$ cat src/rtl/scie_arb_pkg.sv
// Shared types and constants for the SCIE arbiter: filter opcodes, the
// in-flight tracking entry and the lock-state encoding.
package scie_arb_pkg;

  localparam logic [6:0] OP_LOAD_COEF = 7'h0B;
  localparam logic [6:0] OP_PUSH      = 7'h2B;
  localparam logic [6:0] OP_READ      = 7'h5B;

  localparam int OPC_LSB = 0;
  localparam int OPC_MSB = 6;

  // Wide enough for the largest supported requester count (8).
  localparam int ID_W = 3;

  typedef struct packed {
    logic            valid;
    logic [ID_W-1:0] id;
  } inflight_t;

  typedef enum logic {
    UNLOCKED = 1'b0,
    LOCKED   = 1'b1
  } lock_state_t;

  function automatic logic [6:0] insn_opcode(input logic [31:0] insn);
    return insn[OPC_MSB:OPC_LSB];
  endfunction

endpackage

$ cat src/rtl/scie_rr_arbiter.sv
// Masked round-robin grant. Picks the first requester that is both valid and
// unmasked, searching upward from rr and wrapping. Purely combinational; the
// pointer and the lock mask are owned by the parent.
module scie_rr_arbiter
  import scie_arb_pkg::*;
#(
  parameter int NREQ = 2,
  parameter int IDW  = $clog2(NREQ)
) (
  input  logic [NREQ-1:0] valid,
  input  logic [NREQ-1:0] mask,
  input  logic [IDW-1:0]  rr,
  output logic [NREQ-1:0] grant,
  output logic [IDW-1:0]  grant_id
);

  logic [NREQ-1:0] eligible;
  int              idx;

  assign eligible = valid & mask;

  // Scan from farthest to nearest so the candidate closest to rr wins last.
  always_comb begin
    grant    = '0;
    grant_id = '0;
    idx      = 0;
    for (int k = NREQ - 1; k >= 0; k--) begin
      idx = (int'(rr) + k) % NREQ;
      if (eligible[IDW'(idx)]) begin
        grant              = '0;
        grant[IDW'(idx)]   = 1'b1;
        grant_id           = IDW'(idx);
      end
    end
  end

endmodule

$ cat src/rtl/scie_arbiter.sv
// Shares one SCIEPipelined unit among NREQ requesters. Round-robin grant with
// optional per-requester lock so multi-op filter sequences stay contiguous.
// Responses return in issue order LATENCY+1 cycles after the op leaves on
// scie_*. Define SCIE_ARB_TIMEOUT_EN to force-release a lock whose owner
// stays idle for LOCK_TIMEOUT cycles (sets sticky timeout_err).
module scie_arbiter
  import scie_arb_pkg::*;
#(
  parameter int NREQ         = 2,
  parameter int LATENCY      = 1,
  parameter int LOCK_TIMEOUT = 16
) (
  input  logic                   clock,
  input  logic                   reset,
  input  logic [NREQ-1:0]        req_valid,
  output logic [NREQ-1:0]        req_ready,
  input  logic [NREQ-1:0]        req_lock,
  input  logic [NREQ*32-1:0]     req_insn,
  input  logic [NREQ*32-1:0]     req_rs1,
  input  logic [NREQ*32-1:0]     req_rs2,
  output logic [NREQ-1:0]        resp_valid,
  output logic [31:0]            resp_rd,
  output logic                   scie_valid,
  output logic [31:0]            scie_insn,
  output logic [31:0]            scie_rs1,
  output logic [31:0]            scie_rs2,
  input  logic [31:0]            scie_rd,
  output logic [$clog2(NREQ):0]  lock_owner,
  output logic                   timeout_err
);

  localparam int IDW = $clog2(NREQ);

  lock_state_t            state_q, state_d;
  logic [IDW-1:0]         owner_q, owner_d;
  logic [IDW-1:0]         rr_q, rr_d;
  logic [NREQ-1:0]        mask, grant;
  logic [IDW-1:0]         acc_id;
  logic                   accept;
  logic [31:0]            sel_insn, sel_rs1, sel_rs2;
  inflight_t [LATENCY:0]  pipe_q;

`ifdef SCIE_ARB_TIMEOUT_EN
  localparam int              TW       = $clog2(LOCK_TIMEOUT + 1);
  localparam logic [TW-1:0]   TMR_LOAD = TW'(LOCK_TIMEOUT - 1);
  logic [TW-1:0]              tmr_q, tmr_d;
  logic                       err_q, err_d;
`endif

  function automatic logic [IDW-1:0] inc_id(input logic [IDW-1:0] id);
    return (id == IDW'(NREQ - 1)) ? '0 : id + IDW'(1);
  endfunction

  // While locked only the owner is eligible.
  always_comb begin
    mask = '1;
    if (state_q == LOCKED) begin
      mask          = '0;
      mask[owner_q] = 1'b1;
    end
  end

  scie_rr_arbiter #(
    .NREQ (NREQ),
    .IDW  (IDW)
  ) u_rr (
    .valid    (req_valid),
    .mask     (mask),
    .rr       (rr_q),
    .grant    (grant),
    .grant_id (acc_id)
  );

  // ready is suppressed while reset is held so nothing is accepted in reset.
  assign req_ready = grant & {NREQ{reset}};
  assign accept    = |req_ready;

  // Route the granted requester's payload toward the SCIE inputs.
  always_comb begin
    sel_insn = '0;
    sel_rs1  = '0;
    sel_rs2  = '0;
    for (int i = 0; i < NREQ; i++) begin
      if (grant[i]) begin
        sel_insn = req_insn[32*i +: 32];
        sel_rs1  = req_rs1[32*i +: 32];
        sel_rs2  = req_rs2[32*i +: 32];
      end
    end
  end

  // Lock FSM and round-robin pointer next-state.
  always_comb begin
    state_d = state_q;
    owner_d = owner_q;
    rr_d    = rr_q;
`ifdef SCIE_ARB_TIMEOUT_EN
    tmr_d   = tmr_q;
    err_d   = err_q;
`endif
    case (state_q)
      UNLOCKED: begin
        if (accept) begin
          rr_d = inc_id(acc_id);
          if (req_lock[acc_id]) begin
            state_d = LOCKED;
            owner_d = acc_id;
`ifdef SCIE_ARB_TIMEOUT_EN
            tmr_d   = TMR_LOAD;
`endif
          end
        end
      end
      LOCKED: begin
        if (accept) begin
          rr_d = inc_id(acc_id);
`ifdef SCIE_ARB_TIMEOUT_EN
          tmr_d = TMR_LOAD;
`endif
          if (!req_lock[acc_id]) state_d = UNLOCKED;
        end
`ifdef SCIE_ARB_TIMEOUT_EN
        else if (!req_valid[owner_q]) begin
          if (tmr_q == '0) begin
            state_d = UNLOCKED;
            rr_d    = inc_id(owner_q);
            err_d   = 1'b1;
          end else begin
            tmr_d = tmr_q - TW'(1);
          end
        end
`endif
      end
      default: state_d = UNLOCKED;
    endcase
  end

  // Arbitration state registers.
  always_ff @(posedge clock or negedge reset) begin
    if (!reset) begin
      state_q <= UNLOCKED;
      owner_q <= '0;
      rr_q    <= '0;
    end else begin
      state_q <= state_d;
      owner_q <= owner_d;
      rr_q    <= rr_d;
    end
  end

`ifdef SCIE_ARB_TIMEOUT_EN
  // Idle-owner timer and sticky forced-unlock flag.
  always_ff @(posedge clock or negedge reset) begin
    if (!reset) begin
      tmr_q <= '0;
      err_q <= 1'b0;
    end else begin
      tmr_q <= tmr_d;
      err_q <= err_d;
    end
  end

  assign timeout_err = err_q;
`else
  assign timeout_err = 1'b0;
`endif

  assign lock_owner = (state_q == LOCKED) ? {1'b1, owner_q} : '0;

  // Registered issue to the SCIE unit; payload holds between ops.
  always_ff @(posedge clock or negedge reset) begin
    if (!reset) begin
      scie_valid <= 1'b0;
      scie_insn  <= '0;
      scie_rs1   <= '0;
      scie_rs2   <= '0;
    end else begin
      scie_valid <= accept;
      if (accept) begin
        scie_insn <= sel_insn;
        scie_rs1  <= sel_rs1;
        scie_rs2  <= sel_rs2;
      end
    end
  end

  // In-flight tracker: stage 0 lines up with scie_valid, stage LATENCY with scie_rd.
  always_ff @(posedge clock or negedge reset) begin
    if (!reset) begin
      pipe_q <= '0;
    end else begin
      pipe_q[0] <= inflight_t'{valid: accept, id: ID_W'(acc_id)};
      for (int s = 1; s <= LATENCY; s++) pipe_q[s] <= pipe_q[s-1];
    end
  end

  // Capture scie_rd and strobe the issuer of the op leaving the tracker.
  always_ff @(posedge clock or negedge reset) begin
    if (!reset) begin
      resp_valid <= '0;
      resp_rd    <= '0;
    end else begin
      for (int i = 0; i < NREQ; i++)
        resp_valid[i] <= pipe_q[LATENCY].valid && (pipe_q[LATENCY].id == ID_W'(i));
      if (pipe_q[LATENCY].valid) resp_rd <= scie_rd;
    end
  end

endmodule
$ cat config.mk
export PLATFORM = asap7
export DESIGN_NAME = scie_arbiter
export DESIGN_NICKNAME = d
export VERILOG_FILES = /design/src/rtl/scie_arb_pkg.sv /design/src/rtl/scie_rr_arbiter.sv /design/src/rtl/scie_arbiter.sv
export SDC_FILE = /design/constraint.sdc
export NUM_CORES = 1
export LEC_CHECK = 0
export BUFFER_PORTS_ARGS = -buffer_cell BUFx2_ASAP7_75t_R
export CORE_MARGIN = 1
export CORE_UTILIZATION = 50
export CORNER = TC
export CTS_CLUSTER_DIAMETER = 25
export CTS_CLUSTER_SIZE = 20
export DETAILED_ROUTE_END_ITERATION = 7
export GPL_TIMING_DRIVEN = 0
export PLACE_DENSITY_LB_ADDON = 0.2
export SETUP_SLACK_MARGIN = 50.0
export SYNTH_ARGS = -nofsm -noshare
export SYNTH_HDL_FRONTEND = slang
export SYNTH_HIERARCHICAL = 1
export SYNTH_MINIMUM_KEEP_SIZE = 0
export SYNTH_SLANG_ARGS = --single-unit
$ cat constraint.sdc
# times in ps, capacitances in fF
create_clock -name clock -period 290 [get_ports clock]
set_input_delay 58 -clock clock [delete_from_list [all_inputs] [get_ports clock]]
set_output_delay 58 -clock clock [all_outputs]
set_load 0.5 [all_outputs]
==> results of run 1 <==
## sequential cells by signal (all words and copies together) (netlist names)
register / count
resp_rd: 32
scie_insn: 32
scie_rs1: 32
scie_rs2: 32
pipe_q: 4
resp_valid: 2
owner_q: 1
rr_q: 1
state_q: 1
## critical path: stages, from the launching register on
cell         delay, ps
DFFASRHQNx1         64
NOR2x1              20
INVx1               15
AND3x2              30
BUFx6f              18
BUFx12f             16
BUFx12f             15
AND2x4              17
BUFx6f              14
## power groups by stage
| stage | sequential, mW | combinational (mW) | clock, mW |
|---|---|---|---|
| global placement | 0.639 | 0.557 | 0 |
| global route | 0.632 | 0.725 | 0.562 |
| finish | 0.628 | 0.694 | 0.542 |
| CTS | 0.628 | 0.603 | 0.543 |
| floorplan | 0.634 | 0.345 | 0 |
| detailed placement | 0.639 | 0.565 | 0 |
## per-layer routing
layer,part of all wire,vias up,global-route usage
M1,-,3640,-
M2,0.31,4887,0.267
M3,0.45,844,0.233
M4,0.16,239,0.0652
M5,0.080,0,0.0647
M6,0,0,0
M7,0,-,0
## final timing paths
| check | start | to | slack (ps) | cells past startpoint |
|---|---|---|---|---|
| setup / recovery | owner_q$_DFFE_PN0P_ | req_ready[0] | -63 | 8 |
| hold / removal | req_lock[0] | owner_q$_DFFE_PN0P_ | 5 | 3 |
| setup reg to reg | state_q$_DFF_PN0_ | scie_insn[8]$_DFFE_PN0P_ | -25 | 11 |
| hold reg to reg | pipe_q[0]$_DFF_PN0_ | pipe_q[4]$_DFF_PN0_ | 47 | 1 |
| max in group asynchronous | reset | scie_rs1[15]$_DFFE_PN0P_ | 224 | 2 |
| min in group asynchronous | reset | scie_insn[3]$_DFFE_PN0P_ | 12 | 3 |
## what timing repair did
item,4_1_cts,5_1_grt
pin swaps,3,3
setup endpoints to repair,104,143
endpoints found under the hold margin,68,1
hold buffers,34,1
cloned,3,15
gates resized for setup,27,143
setup buffers,13,22
## cells in the final DEF, fill, tap and decap left out, types with 3 or more instances in the layout
| cell type | instances |
|---|---|
| AND2x2 | 217 |
| AND2x4 | 8 |
| AO21x1 | 130 |
| AO22x1 | 32 |
| AO22x2 | 63 |
| BUFx10 | 18 |
| BUFx12f | 16 |
| BUFx2 | 387 |
| BUFx3 | 75 |
| BUFx6f | 31 |
| BUFx8 | 3 |
| DFFASRHQNx1 | 137 |
| INVx1 | 138 |
| INVx3 | 7 |
| NOR2x1 | 3 |
| TIEHIx1 | 137 |
## layout make-up
| class | instances | area [um^2] |
|---|---|---|
| Multi-Input combinational cell | 465 | 46.5 |
| Buffer | 62 | 7.54 |
| Sequential cell | 137 | 51.9 |
| Tap cell | 108 | 3.15 |
| Inverter | 142 | 6.30 |
| Clock inverter | 9 | 0.773 |
| Fill cell | 1126 | 50.7 |
| Timing Repair Buffer | 452 | 37.8 |
| Clock buffer | 23 | 4.24 |
| Tie cell | 139 | 6.08 |
==> results.sh, run 1 <==
export IMPL_die_width_um=16.8
export IMPL_syn2layout_area_growth_pct=50.5
export IMPL_drt_iter0_markers=140
export IMPL_crit_path_end_kind="output pin"
export IMPL_io_pins=366
export IMPL_gp_congestion=0.565
export IMPL_placed_area_um2=147
export IMPL_grt_pass1_vias=9067
export IMPL_synth_area_um2=109
export IMPL_dp_cells=1417
export IMPL_placementRows=54
export IMPL_grt_use_total=0.126
export IMPL_avgSynthCellArea_um2=0.135
export IMPL_cts_root_buf="BUFx4"
export IMPL_seq_power_share=0.337
export IMPL_nets=1646
export IMPL_powerDensity_nw_per_um2=11400
export IMPL_synthCells=809
export IMPL_worst_clock_skew_ps=4.94
export IMPL_rsz0062_at_grt="true"
export IMPL_crit_arrival_ps=295
export IMPL_cts_tree="done"
export IMPL_fin_cells=1537
export IMPL_htreeDepth=4
export IMPL_clk_pin_slew_ps=15
export IMPL_pwr_share_clk=0.291
export IMPL_cts_made_buffers=17
export IMPL_finalHoldViolCount=0
export IMPL_relSlewSlack=0.475
export IMPL_worstPathRequired_ps=232
export IMPL_combPwrFrac=0.372
export IMPL_grt_max_degree=50
export IMPL_p_int_mw=1.32
export IMPL_drtAntennaViolNets=0
export IMPL_critical_path_peak_fanout=2
export IMPL_leakagePower_nw=140
export IMPL_m3RoutedLength_um=1400
export IMPL_wl_per_cell_um=2.03
export IMPL_cap_viol_max_count=0
export IMPL_max_freq_mhz=2830
export IMPL_clock_sinks=137
export IMPL_gr_total_overflow=0
export IMPL_status="finished, violations left"
export IMPL_cp_start_kind="flop"
export IMPL_tightest_slew_ps=168
export IMPL_vdd_drop_max_mv=5.04
export IMPL_drv_slew=0
export IMPL_place_hpwl_um=2270
export IMPL_fin_tns_setup_ps=-1999
export IMPL_fin_area_um2=164
export IMPL_power_total_mw=1.86
export IMPL_utilization=0.764
export IMPL_violations="setup timing"
export IMPL_hold_class="input pin to flop"
export IMPL_critPathKind="flop to output pin"
export IMPL_die_area_um2=281
export IMPL_fin_crit_sh=1.22
export IMPL_wl_m2_um=974
export IMPL_clockBufferDepth=2
export IMPL_m4WireLength_um=494
export IMPL_hold_ws_ps=4.62
export IMPL_drc=0
export IMPL_start_util=0.508
export IMPL_viasPerCell=6.25
export IMPL_worst_slack_ps=-62.8
export IMPL_coreArea_um2=215
export IMPL_swShare=0.290
export IMPL_drive_above_1_share=0.589
export IMPL_p_switching_mw=0.540
export IMPL_fin_crit_ps=353
export IMPL_drtPass1Iterations=3
export IMPL_clk_latency_ps=83
export IMPL_numPortBuffers=362
export IMPL_grt_pass1_wl_um=4540
export IMPL_dp_slack_ps=-153
export IMPL_fp_dieH_um=16.8
export IMPL_vias=9610
export IMPL_num_antenna_cells=0
export IMPL_setup_viol=98
export IMPL_wl_um=3120
export IMPL_synth_warnings=33
Power figures use the tool's default switching activity.
==> run 2: changes to the inputs <==
--- a/config.mk
+++ b/config.mk
@@ -15,6 +15,7 @@
 export GPL_TIMING_DRIVEN = 0
 export PLACE_DENSITY_LB_ADDON = 0.2
 export SETUP_SLACK_MARGIN = 50.0
+export SKIP_LAST_GASP = 1
 export SYNTH_ARGS = -nofsm -noshare
 export SYNTH_HDL_FRONTEND = slang
 export SYNTH_HIERARCHICAL = 1
==> run 2 against run 1 <==
The run still ends with setup timing unresolved. Combinational power about the same. Clock-buffer cell count unchanged. First-iteration DRC count down 13%. Clock skew down 0.32 ps. Critical endpoint unchanged. Highest routed layer unchanged. Largest cell class unchanged. Via count about the same. Sequential cell count unchanged.
==> results.sh, run 2 (same netlist as run 1, synthesis figures left out) <==
export IMPL_relSlewSlack=0.475
export IMPL_dp_cells=1417
export IMPL_pwr_share_clk=0.291
export IMPL_leakagePower_nw=139
export IMPL_swShare=0.290
export IMPL_placementRows=54
export IMPL_seq_power_share=0.338
export IMPL_cts_root_buf="BUFx4"
export IMPL_vias=9613
export IMPL_drv_slew=0
export IMPL_fp_dieH_um=16.8
export IMPL_finalHoldViolCount=0
export IMPL_clock_sinks=137
export IMPL_fillers=1118
export IMPL_grt_pass1_vias=9067
export IMPL_numPortBuffers=362
export IMPL_status="finished, violations left"
export IMPL_gr_total_overflow=0
export IMPL_vdd_drop_max_mv=5.04
export IMPL_worst_slack_ps=-60.2
export IMPL_crit_path_end_kind="output pin"
export IMPL_critical_path_peak_fanout=2
export IMPL_multiInputGateArea_um2=46.4
export IMPL_grt_pass1_wl_um=4540
export IMPL_p_int_mw=1.32
export IMPL_htreeDepth=4
export IMPL_max_freq_mhz=2860
export IMPL_setup_viol=97
export IMPL_drt_iter0_markers=122
export IMPL_fin_cells=1537
export IMPL_nets=1646
export IMPL_gp_congestion=0.565
export IMPL_p_switching_mw=0.539
export IMPL_fin_tns_setup_ps=-1867
export IMPL_clk_pin_slew_ps=14
export IMPL_grt_max_degree=50
export IMPL_start_util=0.508
export IMPL_placed_area_um2=147
export IMPL_die_width_um=16.8
export IMPL_rsz0062_at_grt="true"
export IMPL_grt_use_total=0.126
export IMPL_wl_um=3110
export IMPL_fin_crit_ps=350
export IMPL_crit_arrival_ps=292
export IMPL_num_antenna_cells=0
export IMPL_violations="setup timing"
export IMPL_final_cell_mix="BUFx2 (393), AND2x2 (217), INVx1 (138), DFFASRHQNx1 (137), TIEHIx1 (137)"
export IMPL_drtAntennaViolNets=0
export IMPL_critPathKind="flop to output pin"
export IMPL_drtPass1Iterations=4
export IMPL_hold_class="input pin to flop"
export IMPL_wl_per_cell_um=2.03
export IMPL_drc=0
export IMPL_combPwrFrac=0.371
export IMPL_clockBufferDepth=2
export IMPL_cap_viol_max_count=0
export IMPL_fin_crit_sh=1.21
export IMPL_tightest_slew_ps=168
export IMPL_die_area_um2=281
export IMPL_layout_commonest_cell="BUFx2"
export IMPL_worst_clock_skew_ps=4.62
export IMPL_regArea_um2=51.9
export IMPL_fin_area_um2=164
export IMPL_cp_start_kind="flop"
export IMPL_drive_above_1_share=0.589
export IMPL_cts_made_buffers=17
export IMPL_coreArea_um2=215
export IMPL_viasPerCell=6.25
export IMPL_worstPathRequired_ps=232
export IMPL_syn2layout_area_growth_pct=50.3
export IMPL_place_hpwl_um=2270
export IMPL_powerDensity_nw_per_um2=11300
export IMPL_cts_tree="done"
export IMPL_clk_latency_ps=82
export IMPL_io_pins=366
export IMPL_power_total_mw=1.86
==> run 2: power groups by stage <==
stage / combinational [mW] / sequential [mW] / clock [mW]
after floorplan: 0.345 / 0.634 / 0
after global placement: 0.557 / 0.639 / 0
after detailed placement: 0.565 / 0.639 / 0
after CTS: 0.598 / 0.628 / 0.543
after global routing: 0.723 / 0.632 / 0.562
final: 0.691 / 0.628 / 0.541
==> run 2: routing by layer <==
metal	up-vias	global-route usage	wire (um)
M4	241	0.0652	499
M2	4890	0.267	972
M3	842	0.233	1390
M5	0	0.0647	251
M1	3640	-	-
M6	0	0	0
M7	-	0	0
==> run 2: path summary, 6_finish.rpt <==
check	start	end	slack, ps	cells past startpoint
min in group asynchronous	reset	scie_insn[3]$_DFFE_PN0P_	12	3
worst max-delay path	owner_q$_DFFE_PN0P_	req_ready[0]	-60	8
worst min register to register	pipe_q[0]$_DFF_PN0_	pipe_q[4]$_DFF_PN0_	47	1
worst min-delay path	req_lock[0]	owner_q$_DFFE_PN0P_	5	3
max in group asynchronous	reset	scie_rs1[15]$_DFFE_PN0P_	224	2
worst max register to register	owner_q$_DFFE_PN0P_	scie_rs2[17]$_DFFE_PN0P_	-26	11
==> run 2: critical path, stage by stage, from the launching register on <==
cell and delay (ps):
DFFASRHQNx1 63, NOR2x1 20, INVx1 15, AND3x2 30
BUFx6f 18, BUFx12f 16, BUFx12f 15, AND2x4 17
BUFx6f 14
==> run 2: through the flow <==
step | worst slack [ps] | util | hold slack [ps]
after global routing | -71.4 | 0.763 | 2.17
final | -60.2 | 0.763 | 5.43
after global placement | -330 | 0.678 | 47.4
after detailed placement | -153 | 0.682 | 47.1
after CTS | -59.6 | 0.729 | 1.26
after floorplan | 28.4 | - | 36.8
==> run 2: repair_timing <==
action                                  in CTS  in global routing
gates cloned                                 3                 15
hold buffers                                34                  1
gates resized for setup                     23                137
pin swaps                                    3                  3
endpoints found under the setup margin     104                143
hold endpoints to repair                    68                  1
setup buffers                               13                 22
==> run 2: area by class of cell <==
class,count,area share
Sequential cell,137,0.317
Multi-Input combinational cell,465,0.283
Timing Repair Buffer,452,0.229
Buffer,62,0.0460
Inverter,142,0.0384
Tie cell,139,0.0371
Clock buffer,23,0.0259
Tap cell,108,0.0192
Clock inverter,9,0.00471
==> run 3: changes to the inputs <==
==> constraint.sdc (replaced) <==
# times in ps, capacitances in fF
create_clock -name clock -period 330 [get_ports clock]
set_input_delay 66 -clock clock [delete_from_list [all_inputs] [get_ports clock]]
set_output_delay 66 -clock clock [all_outputs]
set_load 0.5 [all_outputs]
==> run 3 against run 2 <==
The run still ends with setup timing unresolved. Sequential power is 12% lower. Worst setup slack better by 34 ps. Non-clock buffer count is 29 lower. Sequential cell count stayed put. Critical path depth stayed put. Wire length is 5.1% lower. Design area is 2.1% lower. Via count is 2.6% lower. Final cell count is 1.9% lower. Clock power is 7.9% lower. First-iteration DRC count is 21% higher. Critical endpoint unchanged. Largest power group unchanged.
==> results.sh, run 3 (same netlist as run 1, synthesis figures left out) <==
export IMPL_clock_sinks=137
export IMPL_drv_slew=0
export IMPL_drtPass1Iterations=3
export IMPL_start_util=0.508
export IMPL_crit_arrival_ps=290
export IMPL_drc=0
export IMPL_drt_iter0_markers=148
export IMPL_utilization=0.747
export IMPL_num_antenna_cells=0
export IMPL_hold_class="input pin to flop"
export IMPL_worstPathRequired_ps=264
export IMPL_fin_crit_sh=1.08
export IMPL_placementRows=54
export IMPL_setup_viol=1
export IMPL_gr_total_overflow=0
export IMPL_critical_path_peak_fanout=3
export IMPL_drive_above_1_share=0.571
export IMPL_rsz0062_at_grt="true"
export IMPL_relSlewSlack=0.449
export IMPL_drtAntennaViolNets=0
export IMPL_violations="setup timing"
export IMPL_status="finished, violations left"
export IMPL_die_width_um=16.8
export IMPL_fin_crit_ps=356
export IMPL_wl_per_cell_um=1.96
export IMPL_nets=1617
export IMPL_htreeDepth=4
export IMPL_clk_pin_slew_ps=16
export IMPL_syn2layout_area_growth_pct=47.2
export IMPL_vdd_drop_max_mv=4.02
export IMPL_die_area_um2=281
export IMPL_leakagePower_nw=130
export IMPL_fillers=1145
export IMPL_clk_latency_ps=83
export IMPL_cts_root_buf="BUFx4"
export IMPL_final_cell_mix="BUFx2 (426), AND2x2 (224), INVx1 (138), DFFASRHQNx1 (137), TIEHIx1 (137)"
export IMPL_io_pins=366
export IMPL_cts_tree="done"
export IMPL_worst_clock_skew_ps=4.51
export IMPL_numPortBuffers=362
export IMPL_grt_max_degree=53
export IMPL_cap_viol_max_count=0
export IMPL_finalHoldViolCount=0
export IMPL_fin_tns_setup_ps=-25.8
export IMPL_cp_start_kind="flop"
export IMPL_hold_ws_ps=4.73
export IMPL_coreArea_um2=215
export IMPL_fp_dieH_um=16.8
export IMPL_place_hpwl_um=2180
export IMPL_clockBufferDepth=2
export IMPL_critPathKind="flop to output pin"
export IMPL_crit_path_end_kind="output pin"
export IMPL_grt_pass1_wl_um=4450
export IMPL_gp_congestion=0.572
export IMPL_layout_commonest_cell="BUFx2"
export IMPL_powerDensity_nw_per_um2=9960
export IMPL_worst_slack_ps=-25.8
export IMPL_grt_pass1_vias=8903
export IMPL_max_freq_mhz=2810
export IMPL_viasPerCell=6.21
export IMPL_cts_made_buffers=17
export IMPL_grt_use_total=0.124
export IMPL_vias=9362
export IMPL_tightest_slew_ps=176
export IMPL_wl_um=2960
==> run 3: final cells by class <==
| type | instances | area, um^2 | share of cell area |
|---|---|---|---|
| Clock inverter | 13 | 2.71 | 0.0169 |
| Tie cell | 139 | 6.08 | 0.0379 |
| Timing Repair Buffer | 423 | 33.5 | 0.209 |
| Sequential cell | 137 | 51.9 | 0.323 |
| Multi-Input combinational cell | 465 | 45.8 | 0.285 |
| Buffer | 62 | 7.30 | 0.0455 |
| Clock buffer | 19 | 3.78 | 0.0235 |
| Inverter | 142 | 6.31 | 0.0393 |
| Tap cell | 108 | 3.15 | 0.0196 |
==> run 3: per-stage QoR <==
step,instance area (um^2),setup WS (ps),std cells,power (mW)
floorplan,115,50.6,945,0.853
global placement,145,-302,1415,1.04
detailed placement,146,-132,1417,1.05
CTS,157,-26.0,1486,1.57
global route,161,-38.3,1508,1.65
finish,161,-25.8,1508,1.60
==> run 3: routing by layer <==
metal / vias up / track usage / routed length, um
M7: - / 0 / 0
M6: 0 / 0 / 0
M5: 2 / 0.0537 / 215
M4: 223 / 0.0641 / 462
M3: 787 / 0.227 / 1300
M2: 4768 / 0.270 / 976
M1: 3582 / - / -
==> run 3: where the power goes <==
group | switching, mW | internal (mW)
combinational | 0.228 | 0.324
clock | 0.234 | 0.264
sequential | 0.0290 | 0.521
total | 0.491 | 1.11
==> run 3: worst max-delay path, stage by stage, from the launching register on <==
cell and delay [ps]:
DFFASRHQNx1 63, NOR2x1 19, INVx1 14, AND3x2 29, BUFx6f 18, BUFx12f 16
BUFx12f 15, AND2x4 17, BUFx6f 14
==> run 3: final timing paths <==
path	startpoint	to	slack [ps]	cells past startpoint
setup / recovery	state_q$_DFF_PN0_	req_ready[0]	-26	8
hold / removal	scie_rd[8]	resp_rd[8]$_DFFE_PN0P_	5	2
setup reg to reg	state_q$_DFF_PN0_	scie_rs2[0]$_DFFE_PN0P_	19	11
hold reg to reg	pipe_q[0]$_DFF_PN0_	pipe_q[4]$_DFF_PN0_	45	1
max in group asynchronous	reset	resp_rd[12]$_DFFE_PN0P_	255	2
min in group asynchronous	reset	scie_rs1[28]$_DFFE_PN0P_	21	3
==> run 3: timing repair <==
item	4_1_cts	5_1_grt
endpoints found under the setup margin	71	94
hold buffers	26	7
endpoints found under the hold margin	62	7
gates resized for setup	41	47
pin swaps	4	1
setup buffers	9	9
gates cloned	2	6
